[src/rtl/tdc_uart_rx.sv]
// tdc_uart_rx
// UART receiver (8N1, LSB first) for a TDC's serial output. On top of that it
// assembles measurement frames of the form SYNC_BYTE + FRAME_BYTES payload
// bytes, where the payload is sent MSB first.
//
// Ports
//   clk        : single clock; all logic runs on its rising edge
//   rst_n      : asynchronous active-low reset
//   rx         : serial line, idle high, asynchronous to clk
//   byte_data  : last correctly received byte
//   byte_valid : one-cycle strobe marking a new byte_data
//   meas       : last complete measurement (8*FRAME_BYTES bits)
//   meas_valid : one-cycle strobe marking a new meas; it coincides with the
//                byte_valid of the last payload byte
//   frame_err  : one-cycle strobe on a stop-bit error or an inter-byte timeout
//   busy       : bit engine not idle, or the assembler is inside a frame
module tdc_uart_rx #(
   parameter int          CLKS_PER_BIT = 87,
   parameter int          FRAME_BYTES  = 2,
   parameter logic [7:0]  SYNC_BYTE    = 8'hA5,
   parameter int          TIMEOUT_BITS = 20
) (
   input  logic                     clk,
   input  logic                     rst_n,
   input  logic                     rx,
   output logic [7:0]               byte_data,
   output logic                     byte_valid,
   output logic [8*FRAME_BYTES-1:0] meas,
   output logic                     meas_valid,
   output logic                     frame_err,
   output logic                     busy
);

   localparam int CW      = $clog2(CLKS_PER_BIT);
   localparam int GAP_MAX = TIMEOUT_BITS * CLKS_PER_BIT;
   localparam int GW      = $clog2(GAP_MAX + 1);
   localparam int IW      = (FRAME_BYTES > 1) ? $clog2(FRAME_BYTES) : 1;
   localparam int MW      = 8 * FRAME_BYTES;

   localparam logic [CW-1:0] HALF     = CW'(CLKS_PER_BIT / 2);
   localparam logic [CW-1:0] LAST     = CW'(CLKS_PER_BIT - 1);
   localparam logic [GW-1:0] GAP_TOP  = GW'(GAP_MAX);
   localparam logic [GW-1:0] GAP_TRIP = GW'(GAP_MAX - 1);
   localparam logic [IW-1:0] IDX_LAST = IW'(FRAME_BYTES - 1);

   typedef enum logic [2:0] {IDLE, START, DATA, STOP, WAIT_HIGH} bit_state_t;
   typedef enum logic       {HUNT, COLLECT} asm_state_t;

   bit_state_t st, st_nxt;
   asm_state_t a_st, a_nxt;

   // ---------------------------------------------------------------- sync
   // sync_ok marks when rxs carries real line data rather than its reset
   // value. rxs_hi only becomes 1 once the real line has been seen high, so a
   // line held low across reset can never look like a start bit.
   logic       rx_meta, rxs, rxs_hi;
   logic [1:0] sync_ok;
   logic       fall;

   always_ff @(posedge clk or negedge rst_n) begin
      if (!rst_n) begin
         rx_meta <= 1'b1;
         rxs     <= 1'b1;
         sync_ok <= 2'b00;
         rxs_hi  <= 1'b0;
      end else begin
         rx_meta <= rx;
         rxs     <= rx_meta;
         sync_ok <= {sync_ok[0], 1'b1};
         rxs_hi  <= sync_ok[1] & rxs;
      end
   end

   assign fall = rxs_hi & ~rxs;

   // ---------------------------------------------------------- bit engine
   logic [CW-1:0] cnt;
   logic [2:0]    bit_idx;
   logic [7:0]    shreg;
   logic          cnt_clr, smp, rx_done, stop_err;

   always_ff @(posedge clk or negedge rst_n) begin
      if (!rst_n) st <= IDLE;
      else        st <= st_nxt;
   end

   always_comb begin
      st_nxt   = st;
      cnt_clr  = 1'b0;
      smp      = 1'b0;
      rx_done  = 1'b0;
      stop_err = 1'b0;
      case (st)
         IDLE: begin
            if (fall) begin
               st_nxt  = START;
               cnt_clr = 1'b1;
            end
         end
         START: begin
            if (cnt == HALF) begin
               cnt_clr = 1'b1;
               st_nxt  = rxs ? IDLE : DATA;  // high at mid-start is a glitch
            end
         end
         DATA: begin
            if (cnt == LAST) begin
               cnt_clr = 1'b1;
               smp     = 1'b1;
               if (bit_idx == 3'd7) st_nxt = STOP;
            end
         end
         STOP: begin
            if (cnt == LAST) begin
               cnt_clr = 1'b1;
               if (rxs) begin
                  rx_done = 1'b1;
                  st_nxt  = IDLE;
               end else begin
                  stop_err = 1'b1;
                  st_nxt   = WAIT_HIGH;
               end
            end
         end
         WAIT_HIGH: begin
            if (rxs) st_nxt = IDLE;
         end
         default: st_nxt = IDLE;
      endcase
   end

   always_ff @(posedge clk or negedge rst_n) begin
      if (!rst_n) begin
         cnt     <= '0;
         bit_idx <= '0;
         shreg   <= '0;
      end else begin
         if (cnt_clr || st == IDLE || st == WAIT_HIGH) cnt <= '0;
         else                                          cnt <= cnt + 1'b1;

         if (st == IDLE || st == START)  bit_idx <= '0;
         else if (smp)                   bit_idx <= (bit_idx == 3'd7) ? 3'd0 : bit_idx + 3'd1;

         if (smp) shreg <= {rxs, shreg[7:1]};
      end
   end

   // ----------------------------------------------------- frame assembler
   // The assembler acts on rx_done (the cycle before byte_valid) so that
   // meas_valid and byte_valid leave their registers on the same edge.
   logic [IW-1:0] idx;
   logic [GW-1:0] gap;
   logic [MW-1:0] acc, acc_nxt;
   logic          tmo, fin;

   assign acc_nxt = (acc << 8) | MW'(shreg);
   assign fin     = (a_st == COLLECT) && rx_done && (idx == IDX_LAST);
   // A byte landing on the trip cycle wins over the timeout.
   assign tmo     = (a_st == COLLECT) && !rx_done && (gap == GAP_TRIP);

   always_ff @(posedge clk or negedge rst_n) begin
      if (!rst_n) a_st <= HUNT;
      else        a_st <= a_nxt;
   end

   always_comb begin
      a_nxt = a_st;
      case (a_st)
         HUNT:    if (rx_done && shreg == SYNC_BYTE) a_nxt = COLLECT;
         COLLECT: if (stop_err || tmo || fin)        a_nxt = HUNT;
         default: a_nxt = HUNT;
      endcase
   end

   always_ff @(posedge clk or negedge rst_n) begin
      if (!rst_n) begin
         idx        <= '0;
         gap        <= '0;
         acc        <= '0;
         meas       <= '0;
         meas_valid <= 1'b0;
         byte_data  <= '0;
         byte_valid <= 1'b0;
         frame_err  <= 1'b0;
      end else begin
         byte_valid <= rx_done;
         if (rx_done) byte_data <= shreg;

         // stop error and timeout cannot both be pending as two pulses:
         // they share this single registered strobe
         frame_err <= stop_err | tmo;

         meas_valid <= fin;
         if (fin) meas <= acc_nxt;

         if (a_st != COLLECT || fin) idx <= '0;
         else if (rx_done)           idx <= idx + 1'b1;

         if (a_st != COLLECT)    acc <= '0;
         else if (rx_done)       acc <= acc_nxt;

         // gap counter: idle in HUNT, restarts on every accepted byte, saturates
         if (a_st == HUNT || rx_done) gap <= '0;
         else if (gap != GAP_TOP)     gap <= gap + 1'b1;
      end
   end

   assign busy = (st != IDLE) || (a_st != HUNT);

endmodule

[config.mk]
export PLATFORM = ihp-sg13g2
export DESIGN_NAME = tdc_uart_rx
export DESIGN_NICKNAME = d
export VERILOG_FILES = /design/src/rtl/tdc_uart_rx.sv
export SDC_FILE = /design/constraint.sdc
export NUM_CORES = 1
export LEC_CHECK = 0
export BUFFER_PORTS_ARGS = -buffer_cell sg13g2_buf_2
export CAP_MARGIN = 20
export CORE_MARGIN = 20
export CORE_UTILIZATION = 50
export DETAILED_ROUTE_END_ITERATION = 8
export PLACE_DENSITY = 0.74
export SLEW_MARGIN = 5
export SYNTH_ARGS = -nofsm -noshare
export SYNTH_HDL_FRONTEND = slang
export SYNTH_SLANG_ARGS = --single-unit
[constraint.sdc]
create_clock -name clk -period 1.2 [get_ports clk]
set_input_delay 0.12 -clock clk [delete_from_list [all_inputs] [get_ports clk]]
set_output_delay 0.12 -clock clk [all_outputs]
set_load 0.01 [all_outputs]
; Word-level counts from Yosys, hierarchy flattened
; Cells that the tools add are included.
[classes]
add_sub_neg = 4
eq_ne = 17
mux = 33
n_bitwise = 6
reduce_logical = 21
[op_table]
columns = operator, count
row1 = 2-to-1 mux 3 bit, 10
row2 = 2-to-1 mux 11 bit, 2
row3 = 2-to-1 mux 8 bit, 2
row4 = bitwise OR 16 x 8 -> 16 bit, 1
row5 = case mux 3 bit (5 select lines), 1
row6 = 2-to-1 mux 1 bit, 14
row7 = "inequality test 2 bit, second input constant", 6
row8 = "adder 11 x 1 -> 11 bit, second input constant", 1
row9 = "equality test 11 bit, second input constant", 1
row10 = "inequality test 11 bit, second input constant", 1
row11 = "equality test 8 bit, second input constant", 1
row12 = logical OR 1 bit, 8
row13 = "adder 7 x 1 -> 7 bit, second input constant", 1
row14 = "equality test 7 x 6 -> 1 bit, second input constant", 1
row15 = "equality test 7 bit, second input constant", 1
row16 = 2-to-1 mux 7 bit, 1
row17 = "equality test 3 x 2 -> 1 bit, second input constant", 2
row18 = "equality test 3 bit, second input constant", 2
row19 = AND reduction 6 bit, 1
row20 = nonzero test 2 bit, 3
row21 = logical AND 1 bit, 5
row22 = "adder 3 x 1 -> 3 bit, second input constant", 1
row23 = "equality test 3 x 1 -> 1 bit, second input constant", 1
row24 = logical NOT 3 bit, 1
row25 = other kinds (11), 13
[word_totals]
regBits = 74
inputBits = 3
out_inout_bits = 28
elab_cells = 98

; Longest topological paths before layout
; Gate-level depths: netlist of run 1.
[depth]
depth_word = 10
mapped_depth = 7

; Worst setup path after synthesis of run 1
; Ideal clock, no wire load.
[synth_timing]
path_kind = reg2reg
start = reg cnt[2]
end = reg meas[0]
t_arrival_ns = 1.145
required_ns = 1.082
setup_slack_ns = -0.064
path_stages_with_launch = 7
path_buffers = 2
path_cell_list = dfrbpq_1 nand3b_1 nor4_2 nand4_1 buf_4 buf_8 mux2_1
[synth_via]
elab_chain_cells = 5
[synth_lines]
columns = element, line
row1 = start: declaration, 77  ; logic [CW-1:0] cnt;
row2 = start signal: assignment, 139  ; else cnt <= cnt + 1'b1;
row3 = equality test 7 bit, 114  ; if (cnt == LAST) begin
row4 = 2-to-1 mux 1 bit, 114
row5 = 2-to-1 mux 1 bit, 93  ; case (st)
row6 = logical AND 1 bit (2 in a row), 157  ; assign fin = (a_st == COLLECT) && rx_done && (idx == IDX_LAST);
row7 = end signal: assignment, 194  ; if (fin) meas <= acc_nxt;
row8 = end: declaration, 28  ; output logic [8*FRAME_BYTES-1:0] meas,
; Every way passes these cells.
; A chain may end at the register's enable or synchronous reset.

; Worst setup path in the final report of run 1
[layout_timing]
start = reg cnt[5]
end = reg gap[3]
[layout_via]
elab_chain_cells = 5
word_cells_on_any_way = 6
cone_classes = 1 x eq/ne / 3 x mux / 2 x reduce/logical
[layout_lines]
columns = element, line
row1 = equality test 7 bit *, 114
row2 = 2-to-1 mux 1 bit *, 114
row3 = 2-to-1 mux 1 bit *, 93
row4 = logical OR 1 bit *, 203  ; if (a_st == HUNT || rx_done) gap <= '0;
row5 = 2-to-1 mux 11 bit / nonzero test 2 bit (equally long branches), --
row6 = end signal: assignment, 204  ; else if (gap != GAP_TOP) gap <= gap + 1'b1;
row7 = end: declaration, 152  ; logic [GW-1:0] gap;
; Mark *: on every way between the ends. The rest lies on a longest branch, timed or not.

==> results_dict.tcl, run 1 <==
set metrics [dict create \
    violations "fanout limit" \
    synth_cells 284 \
    firstDrtPassIters 4 \
    fp-row-count 27 \
    nets 374 \
    viasPerCell 5.885 \
    peakVddDrop_uv 10200 \
    h-tree-depth 4 \
    synth.area.top_cells "dfrbpq_1 62%, mux2_1 7.8%, o21ai_1 3.4%" \
    dp.cells 344 \
    port_buffers 30 \
    die_w_um 147.9 \
    leakagePower_nw 295.8 \
    pre_cts_slack_ps 2.326 \
    power_density_nw_per_um2 839.8 \
    area_delta_synth_final_pct 19.76 \
    finClkSkew_ps 4.125 \
    fin_cells 384 \
    num_vias 2260 \
    insertion_delay_ps 330 \
    crit_required_ps 1420 \
    gp_congestion 0.4789 \
    io_pins 31 \
    die-area_sq_um 21870 \
    status "finished with violations" \
    track_usage_pct 5.901 \
    synth.ff_latch_count 74 \
    drv_slew 0 \
    multi_input_area_sq_um 2010 \
    grt_max_degree 17 \
    rsz0062_at_grt "yes" \
    synth.area.mux_share_pct 7.793 \
    setup_ws_ps 39.74 \
    drcViolationCount 0 \
    grt_pass1_vias 2310 \
    yosysWarnings 1 \
    totalWireLength_um 8891 \
    root_buffer "buf_4" \
    antenna_left 0 \
    netlist_area_sq_um 5821 \
    period_needed_ps 1160 \
    drv_fanout 1 \
    yosys.area.top_type "dfrbpq_1" \
    post-route-period-util_pct 96.69 \
    die_y_um 147.9 \
    cts_tree "built" \
    antenna_found_initial 0 \
    synth_compound_area_share_pct 6.514 \
    diodes 0 \
    clk_transition_reported_paths_ps 30 \
    initial_core_util_pct 53.04 \
    synth.distinct_cells 29 \
    regArea_sq_um 3629 \
    drive_above_1_share_pct 17.71 \
    tap_cells 0 \
    p_total_w 0.005855 \
    fin_tns_setup_ps 0 \
    cp_max_fo 8 \
    fillers 529 \
    grt_pass1_wl_um 14440 \
    synth_seq_area_share_pct 62.28 \
    synth_top_cell_area_share_pct 62.28 \
    end_kind "flip-flop" \
    setup_viol 0 \
    cap_violations 0 \
    first_iter_violations 79 \
    cts_sinks 74 \
    coreArea_sq_um 10970 \
    synth_area_per_cell_sq_um 20.50 \
    wire_per_inst_um 23.15 \
    relSlewSlack_pct 87.81 \
    worst_setup_path_start_kind "flip-flop" \
    dp_hpwl_um 6608 \
    hold_class "in2async" \
    worst_pin_slew_ps 305.6 \
    syn-num-nets 287 \
    finalHoldViolations 0 \
    grt_remaining_overflow 0 \
    synth_xor_area_share_pct 3.990 \
    max_freq_mhz 861.9 \
    crit_arrival_ps 1380 \
    synth_comb_area_leader "simple AND/OR/NAND/NOR gates" \
    synth-simple-area-share_pct 16.05 \
    path_class "reg2reg" \
    cts_made_buffers 17 \
    clockBufferDepth 2 \
]
worst max-delay path, cell delays in order, from the launching register on:
cell and delay [ps]:
dfrbpq_1 170, nand3b_1 150, or4_1 290, o21ai_1 210, buf_4 180, nor2_1 50
layout make-up:
class	instances	area share, %
sequential	74	52.06
multi-input combinational	184	28.84
timing repair buffer	83	11.19
clock inverter	6	0.4685
tie	1	0.1041
inverter	10	0.7808
clock buffer	26	6.559
layout by cell type, fill, tap and decap left out, types with 2 or more instances in the layout:
master / netlist / layout
nand3b_1: 5 / 5
mux2_1: 25 / 25
xor2_1: 6 / 6
nand2b_2: 0 / 2
nor4_1: 3 / 3
inv_1: 10 / 16
buf_8: 1 / 20
nand4_1: 8 / 8
buf_1: 12 / 45
dfrbpq_1: 74 / 72
dfrbpq_2: 0 / 2
xnor2_1: 10 / 10
nor2b_1: 8 / 8
or2_1: 3 / 3
a221oi_1: 2 / 2
nand2_1: 18 / 18
and2_1: 2 / 2
o21ai_1: 22 / 22
buf_2: 1 / 37
nor2_1: 16 / 16
nor3_1: 16 / 16
a21oi_1: 14 / 14
nand3_1: 15 / 15
nand2b_1: 6 / 4
buf_4: 1 / 6
routing by layer:
layer / global-route usage, % / wire length (um) / vias up
Metal1: - / - / 1235
Metal2: 14.88 / 4785 / 990
Metal3: 9.392 / 3915 / 35
Metal4: 0 / 190 / 0
Metal5: 0 / 0 / -
cells in the mapped netlist (all sizes together):
library cell,instances
dfrbpq,74
mux2,25
o21ai,22
nand2,18
nor2,16
nor3,16
buf,15
nand3,15
a21oi,14
inv,10
xnor2,10
nand4,8
nor2b,8
nand2b,6
xor2,6
nand3b,5
nor4,4
or2,3
a221oi,2
and2,2
a21o,1
a22oi,1
and4,1
or4,1
tiehi,1
state kept, by name, indices dropped and copies added (netlist names), 2 cells and up:
register / cells
shreg: 8
st: 3
byte_data: 8
sync_ok: 2
bit_idx: 3
gap: 11
meas: 16
cnt: 7
acc: 8
path summary, 6_finish.rpt:
path	startpoint	end	slack [ps]	cells after the start
worst max-delay path	cnt[5]	gap[3]	40	5
worst min-delay path	rst_n	gap[1]	30	1
worst max register to register	cnt[5]	gap[3]	40	5
worst min register to register	rx_meta	rxs	200	0
max in group asynchronous	rst_n	acc[5]	790	3
min in group clk	rx_meta	rxs	200	0
through the flow:
step	cell area [sq um]	utilization, %	hold slack (ps)
finish	6971	63.53	31.29
global route	6971	63.53	14.25
CTS	6848	62.40	25.80
detailed placement	6341	57.79	187.2
global placement	6341	57.79	185.7
floorplan	5846	-	170.8
what timing repair did:
item                                    CTS  global route
endpoints found under the hold margin     1             0
gates resized for setup                   0            14
endpoints found under the setup margin    0            58
setup buffers                             0             8
hold buffers                              1             0
cell families (layout without fill, tap and decap cells):
logic type      after synthesis  count (layout)
other cells                   1               1
mux                          25              25
flops                        74              74
compound gates               40              40
buf+inv                      25             125
xor+xnor                     16              16
simple gates                103             103
power breakdown:
part	internal, W	switching [W]
combinational	0.000234	0.000303
sequential	0.00352	0.0000325
clock	0.00110	0.000663
total	0.00486	0.000999
Note: power is estimated with default switching activity, not from simulation.
==> inputs of run 2 (changes only) <==
--- a/config.mk
+++ b/config.mk
@@ -5,12 +5,16 @@
 export SDC_FILE = /design/constraint.sdc
 export NUM_CORES = 1
 export LEC_CHECK = 0
+export ABC_AREA = 1
 export BUFFER_PORTS_ARGS = -buffer_cell sg13g2_buf_2
 export CAP_MARGIN = 20
+export CELL_PAD_IN_SITES_DETAIL_PLACEMENT = 1
+export CELL_PAD_IN_SITES_GLOBAL_PLACEMENT = 1
+export CORE_ASPECT_RATIO = 1.5
 export CORE_MARGIN = 20
-export CORE_UTILIZATION = 50
+export CORE_UTILIZATION = 42
 export DETAILED_ROUTE_END_ITERATION = 8
-export PLACE_DENSITY = 0.74
+export PLACE_DENSITY_LB_ADDON = 0.1
 export SLEW_MARGIN = 5
 export SYNTH_ARGS = -nofsm -noshare
 export SYNTH_HDL_FRONTEND = slang
==> run 2 against run 1 <==
Net effect:
- the run still ends with fanout limit unresolved
- non-clock buffer count is 12 lower
- critical path depth stayed put
- die area is 12% higher
- clock power is 6% lower
- count of clock-buffer cells in the layout is 9 lower
- sequential power is 1% lower
- synthesized cell count is 11% higher
- worst hold slack better by 72 ps
- global-route usage hardly changed
- core utilization is 12 points lower
- cell area is 4.8% lower
- setup slack better by 48 ps
- largest cell class unchanged
==> results_dict.tcl, run 2 <==
set metrics [dict create \
    status "finished with violations" \
    violations "fanout limit" \
    die_w_um 134.8 \
    h-tree-depth 4 \
    drv_fanout 1 \
    dp_hpwl_um 7670 \
    pre_cts_slack_ps 68.15 \
    drcViolationCount 0 \
    p_comb_share_pct 7.5 \
    netlist_area_sq_um 5661 \
    synth_flop_cell "dfrbpq_1" \
    max_freq_mhz 899.0 \
    synth.ff_latch_count 74 \
    setup_viol 0 \
    p_switching_w 0.0009640 \
    fin_tns_setup_ps 0 \
    synth.area.top_cells "dfrbpq_1 64%, nand2_1 8.2%, o21ai_1 5.6%" \
    final_common_cell "dfrbpq_1" \
    syn-num-nets 319 \
    largest_reg_flops 16 \
    port_buffers 30 \
    num_vias 2343 \
    p_int_w 0.004620 \
    antenna_found_initial 0 \
    power_density_nw_per_um2 841.8 \
    crit_required_ps 1080 \
    synth_top_cell_area_share_pct 64.04 \
    multi_input_area_sq_um 1758 \
    yosysWarnings 1 \
    setup_ws_ps 87.67 \
    cts_sinks 74 \
    cts_made_buffers 17 \
    track_usage_pct 5.927 \
    grt_pass1_wl_um 15900 \
    worst_pin_slew_ps 281.3 \
    leakagePower_nw 389.6 \
    totalWireLength_um 9839 \
    cap_violations 0 \
    crit_family "buffers and inverters" \
    diodes 0 \
    fp-row-count 36 \
    worst_setup_path_start_kind "flip-flop" \
    first_iter_violations 118 \
    cp.depth 5 \
    dp.cells 379 \
    antenna_left 0 \
    coreArea_sq_um 12870 \
    post-route-period-util_pct 92.69 \
    grt_max_degree 17 \
    regArea_sq_um 3625 \
    fillers 856 \
    switching_share_pct 17.26 \
    firstDrtPassIters 4 \
    cts_tree "built" \
    relSlewSlack_pct 88.78 \
    design_area_sq_um 6633 \
    slowest_stage "dfrbpq_1" \
    finalHoldViolations 0 \
    hold_class "in2async" \
    grt_remaining_overflow 0 \
    final_cell_mix "74 x dfrbpq_1, 64 x nand2_1, 39 x buf_2" \
    synth_cells 316 \
    initial_core_util_pct 43.99 \
    root_buffer "buf_4" \
    clockBufferDepth 2 \
    drive_above_1_share_pct 16.58 \
    cp_common_cell "buf_2" \
    path_class "reg2out" \
    netlist_top_cells_count "74 x dfrbpq_1, 64 x nand2_1, 35 x o21ai_1" \
    synth.most_common_cell "dfrbpq_1" \
    die-area_sq_um 24560 \
    placed_area_sq_um 6151 \
    end_kind "primary output" \
    reg.largest.list "meas x16, gap x11" \
    drv_slew 0 \
    worst_path_largest_cell_delay_ps 180 \
    yosys.area.top_type "dfrbpq_1" \
    crit_buf_inv 3 \
    wire_per_inst_um 24.35 \
    nets 403 \
    crit_arrival_ps 990 \
    tap_cells 0 \
    synth_seq_area_share_pct 64.04 \
    synth_area_per_cell_sq_um 17.91 \
    insertion_delay_ps 330 \
    synth.distinct_cells 24 \
    die_y_um 182.2 \
    p_seq_share_pct 62.6 \
    viasPerCell 5.800 \
    reg2reg_depth 9 \
    grt_pass1_vias 2494 \
    cp_max_fo 5 \
    finClkSkew_ps 4.828 \
    peakVddDrop_uv 6030 \
    area_delta_synth_final_pct 17.18 \
    fin_cells 404 \
    period_needed_ps 1112 \
    path_cells "buf_2 > nor2_1 > buf_2 > nand3_1 > buf_2" \
    p_clk_share_pct 29.9 \
    rsz0062_at_grt "yes" \
    clk_transition_reported_paths_ps 30 \
    top_register "meas" \
    io_pins 31 \
    gp_congestion 0.4685 \
]
==> run 2: timing repair <==
action / 4_1_cts / 5_1_grt
endpoints found under the hold margin: 1 / 0
hold buffers: 1 / 0
setup buffers: 0 / 1
gates resized for setup: 0 / 8
endpoints found under the setup margin: 0 / 27
==> run 2: metrics by stage <==
stage | total power, W | hold slack [ps] | utilization (%)
after floorplan | 0.003760 | 170.8 | -
after global placement | 0.003928 | 186.2 | 47.80
after detailed placement | 0.003944 | 187.2 | 47.80
after CTS | 0.005628 | 99.30 | 51.23
after global routing | 0.005793 | 100.2 | 51.55
final | 0.005584 | 103.2 | 51.55
==> run 2: path summary, 6_finish.rpt <==
path,start,to,slack (ps)
max,st[2],busy,90
min,rst_n,meas[3],100
max reg2reg,cnt[3],meas[4],100
min reg2reg,sync_ok[0],sync_ok[1],200
max in group asynchronous,rst_n,byte_data[5],790
min in group clk,sync_ok[0],sync_ok[1],200
==> run 2: layout make-up <==
cell class | instances | share of cell area, %
clock buffer | 17 | 5.908
clock inverter | 6 | 0.4923
inverter | 34 | 3.009
multi-input combinational | 201 | 26.50
sequential | 74 | 54.65
tie | 1 | 0.1094
timing repair buffer | 71 | 9.327
==> run 2: power groups by stage <==
| stage | Clock [W] | Combinational [W] | Sequential (W) |
|---|---|---|---|
| 2_1_floorplan | 0 | 0.000224 | 0.00354 |
| 3_3_place_gp | 0 | 0.000395 | 0.00353 |
| 3_5_place_dp | 0 | 0.000410 | 0.00353 |
| 4_1_cts | 0.00171 | 0.000415 | 0.00350 |
| 5_1_grt | 0.00182 | 0.000470 | 0.00351 |
| 6_report | 0.00167 | 0.000417 | 0.00350 |
==> run 2: logic make-up (layout without fill, tap and decap cells) <==
| logic type | after synthesis | in the layout | synth area share [%] |
|---|---|---|---|
| compound gates | 43 | 43 | 6.955 |
| buf+inv | 40 | 128 | 4.904 |
| other cells | 1 | 1 | 0.1282 |
| xor+xnor | 2 | 2 | 0.5128 |
| flops | 74 | 74 | 64.04 |
| mux | 8 | 8 | 2.564 |
| simple gates | 148 | 148 | 20.90 |
==> run 2: routing by layer <==
metal | global-route usage (%) | routed length (um) | up-vias
Metal1 | - | - | 1259
Metal2 | 16.18 | 5971 | 1061
Metal3 | 8.379 | 3759 | 23
Metal4 | 0 | 107 | 0
Metal5 | 0 | 0 | -
==> inputs of run 3 (changes only) <==
--- a/config.mk
+++ b/config.mk
@@ -12,7 +12,7 @@
 export CELL_PAD_IN_SITES_GLOBAL_PLACEMENT = 1
 export CORE_ASPECT_RATIO = 1.5
 export CORE_MARGIN = 20
-export CORE_UTILIZATION = 42
+export CORE_UTILIZATION = 47
 export DETAILED_ROUTE_END_ITERATION = 8
 export PLACE_DENSITY_LB_ADDON = 0.1
 export SLEW_MARGIN = 5
==> constraint.sdc (replaced) <==
create_clock -name clk -period 1.06 [get_ports clk]
set_input_delay 0.106 -clock clk [delete_from_list [all_inputs] [get_ports clk]]
set_output_delay 0.106 -clock clk [all_outputs]
set_load 0.01 [all_outputs]
==> run 3 against run 2 <==
Net effect:
- the run ends with fanout limit, setup timing unresolved
- largest power group unchanged
- combinational power up 82%
- clock skew about the same
- clock power up 13%
- global-route usage rose by 0.97 points
==> results_dict.tcl, run 3 (synthesized netlist as in run 2, its figures left out) <==
set metrics [dict create \
    path_class "reg2reg" \
    r2r_slack_ps -60 \
    clk_transition_reported_paths_ps 30 \
    cts_tree "built" \
    leakagePower_nw 260.6 \
    cts_sinks 74 \
    worst_pin_slew_ps 222.7 \
    wl_metal2_um 7391 \
    final_cell_mix "67 x dfrbpq_1, 50 x buf_1, 48 x buf_2" \
    grt_remaining_overflow 0 \
    wl_metal4_um 222 \
    clockBufferDepth 2 \
    antenna_left 0 \
    cp_max_fo 4 \
    track_usage_pct 6.900 \
    num_vias 2593 \
    fin_tns_setup_ps -408.5 \
    cap_violations 0 \
    reg.largest.list "meas x16, gap x11" \
    peakVddDrop_uv 28710 \
    relSlewSlack_pct 91.12 \
    totalWireLength_um 11640 \
    grt_pass1_vias 2679 \
    area_delta_synth_final_pct 30.96 \
    insertion_delay_ps 340 \
    largest_reg_flops 16 \
    drv_fanout 1 \
    initial_core_util_pct 49.34 \
    metal3_length_um 4023 \
    crit_arrival_ps 1330 \
    drive_above_1_share_pct 33.33 \
    drcViolationCount 0 \
    root_buffer "buf_4" \
    post-route-period-util_pct 105.5 \
    nets 446 \
    design_area_sq_um 7414 \
    period_needed_ps 1119 \
    pre_cts_slack_ps -73.68 \
    worst_setup_path_start_kind "flip-flop" \
    setup_viol 22 \
    end_kind "flip-flop" \
    viasPerCell 5.801 \
    whs_ps 195.7 \
    final_common_cell "dfrbpq_1" \
    drv_slew 0 \
    max_freq_mhz 893.8 \
    gp_congestion 0.4954 \
    hold_class "reg2reg" \
    die_y_um 174.4 \
    finalHoldViolations 0 \
    setup_ws_ps -58.81 \
    cts_made_buffers 17 \
    rsz0062_at_grt "yes" \
    firstDrtPassIters 4 \
    top_register "meas" \
    h-tree-depth 4 \
    first_iter_violations 94 \
    power_density_nw_per_um2 895.4 \
    finClkSkew_ps 4.644 \
    grt_pass1_wl_um 17360 \
    status "finished with violations" \
    io_pins 31 \
    wire_per_inst_um 26.04 \
    grt_max_degree 17 \
    die_w_um 129.6 \
    coreArea_sq_um 11470 \
    fp-row-count 34 \
    placed_area_sq_um 6369 \
    dp_hpwl_um 7965 \
    antenna_found_initial 0 \
    violations "fanout limit, setup timing" \
    die-area_sq_um 22610 \
    diodes 0 \
    crit_required_ps 1280 \
    p_total_w 0.006638 \
    tap_cells 0 \
    port_buffers 30 \
]
run 3: cell count changes in the layout (fill, tap and decap cells not counted), moves of 8 or more:
cell     previous run  this run
buf_1              29        50
buf_2              39        48
buf_8              17        25
nand2_1            64        42
nand2_2             2        24
nor3_1             22         9
nor3_2              0        13
run 3: worst max-delay path, stage by stage (launching register included):
cell,delay (ps)
dfrbpq_2,200
nand3_1,120
nor2_2,130
buf_1,110
nand2_2,70
nor2_2,80
inv_2,60
nor2_2,80
buf_1,100
nor3_2,40
run 3: per-stage QoR:
| step | instances | utilization [%] |
|---|---|---|
| after floorplan | 316 | - |
| after global placement | 401 | 55.50 |
| after detailed placement | 401 | 55.50 |
| after CTS | 437 | 61.51 |
| after global routing | 447 | 64.61 |
| final | 447 | 64.61 |
run 3: cell type report:
cell class | instances | area, sq um
Tie cell | 1 | 7.258
Clock inverter | 6 | 32.66
Sequential cell | 74 | 3638
Inverter | 34 | 215.9
Multi-Input combinational cell | 201 | 1981
Timing Repair Buffer | 114 | 1147
Clock buffer | 17 | 391.9
Fill cell | 704 | 4061
run 3: power by group:
part,internal [W],switching [W]
sequential,0.00393,0.0000615
clock,0.00115,0.000736
combinational,0.000325,0.000436
run 3: per-layer routing:
layer / track usage (%) / share of wire [%]
Metal3: 9.169 / 35
Metal2: 19.75 / 64
Metal5: 0 / 0
Metal4: 0.2087 / 1.9
run 3: what timing repair did:
action	CTS	global route
endpoints found under the setup margin	31	63
gates resized for setup	31	60
setup buffers	11	13
hold buffers	2	0
endpoints found under the hold margin	4	0
pin swaps	6	16
run 3: worst paths after layout:
| path | endpoint | cells past startpoint | start |
|---|---|---|---|
| setup / recovery | bit_idx[1] | 9 | cnt[6] |
| max in group asynchronous | meas[14] | 4 | rst_n |
| min in group asynchronous | cnt[5] | 2 | rst_n |
| hold / removal | sync_ok[1] | 0 | sync_ok[0] |
| hold reg to reg | sync_ok[1] | 0 | sync_ok[0] |
| setup reg to reg | bit_idx[1] | 9 | cnt[6] |
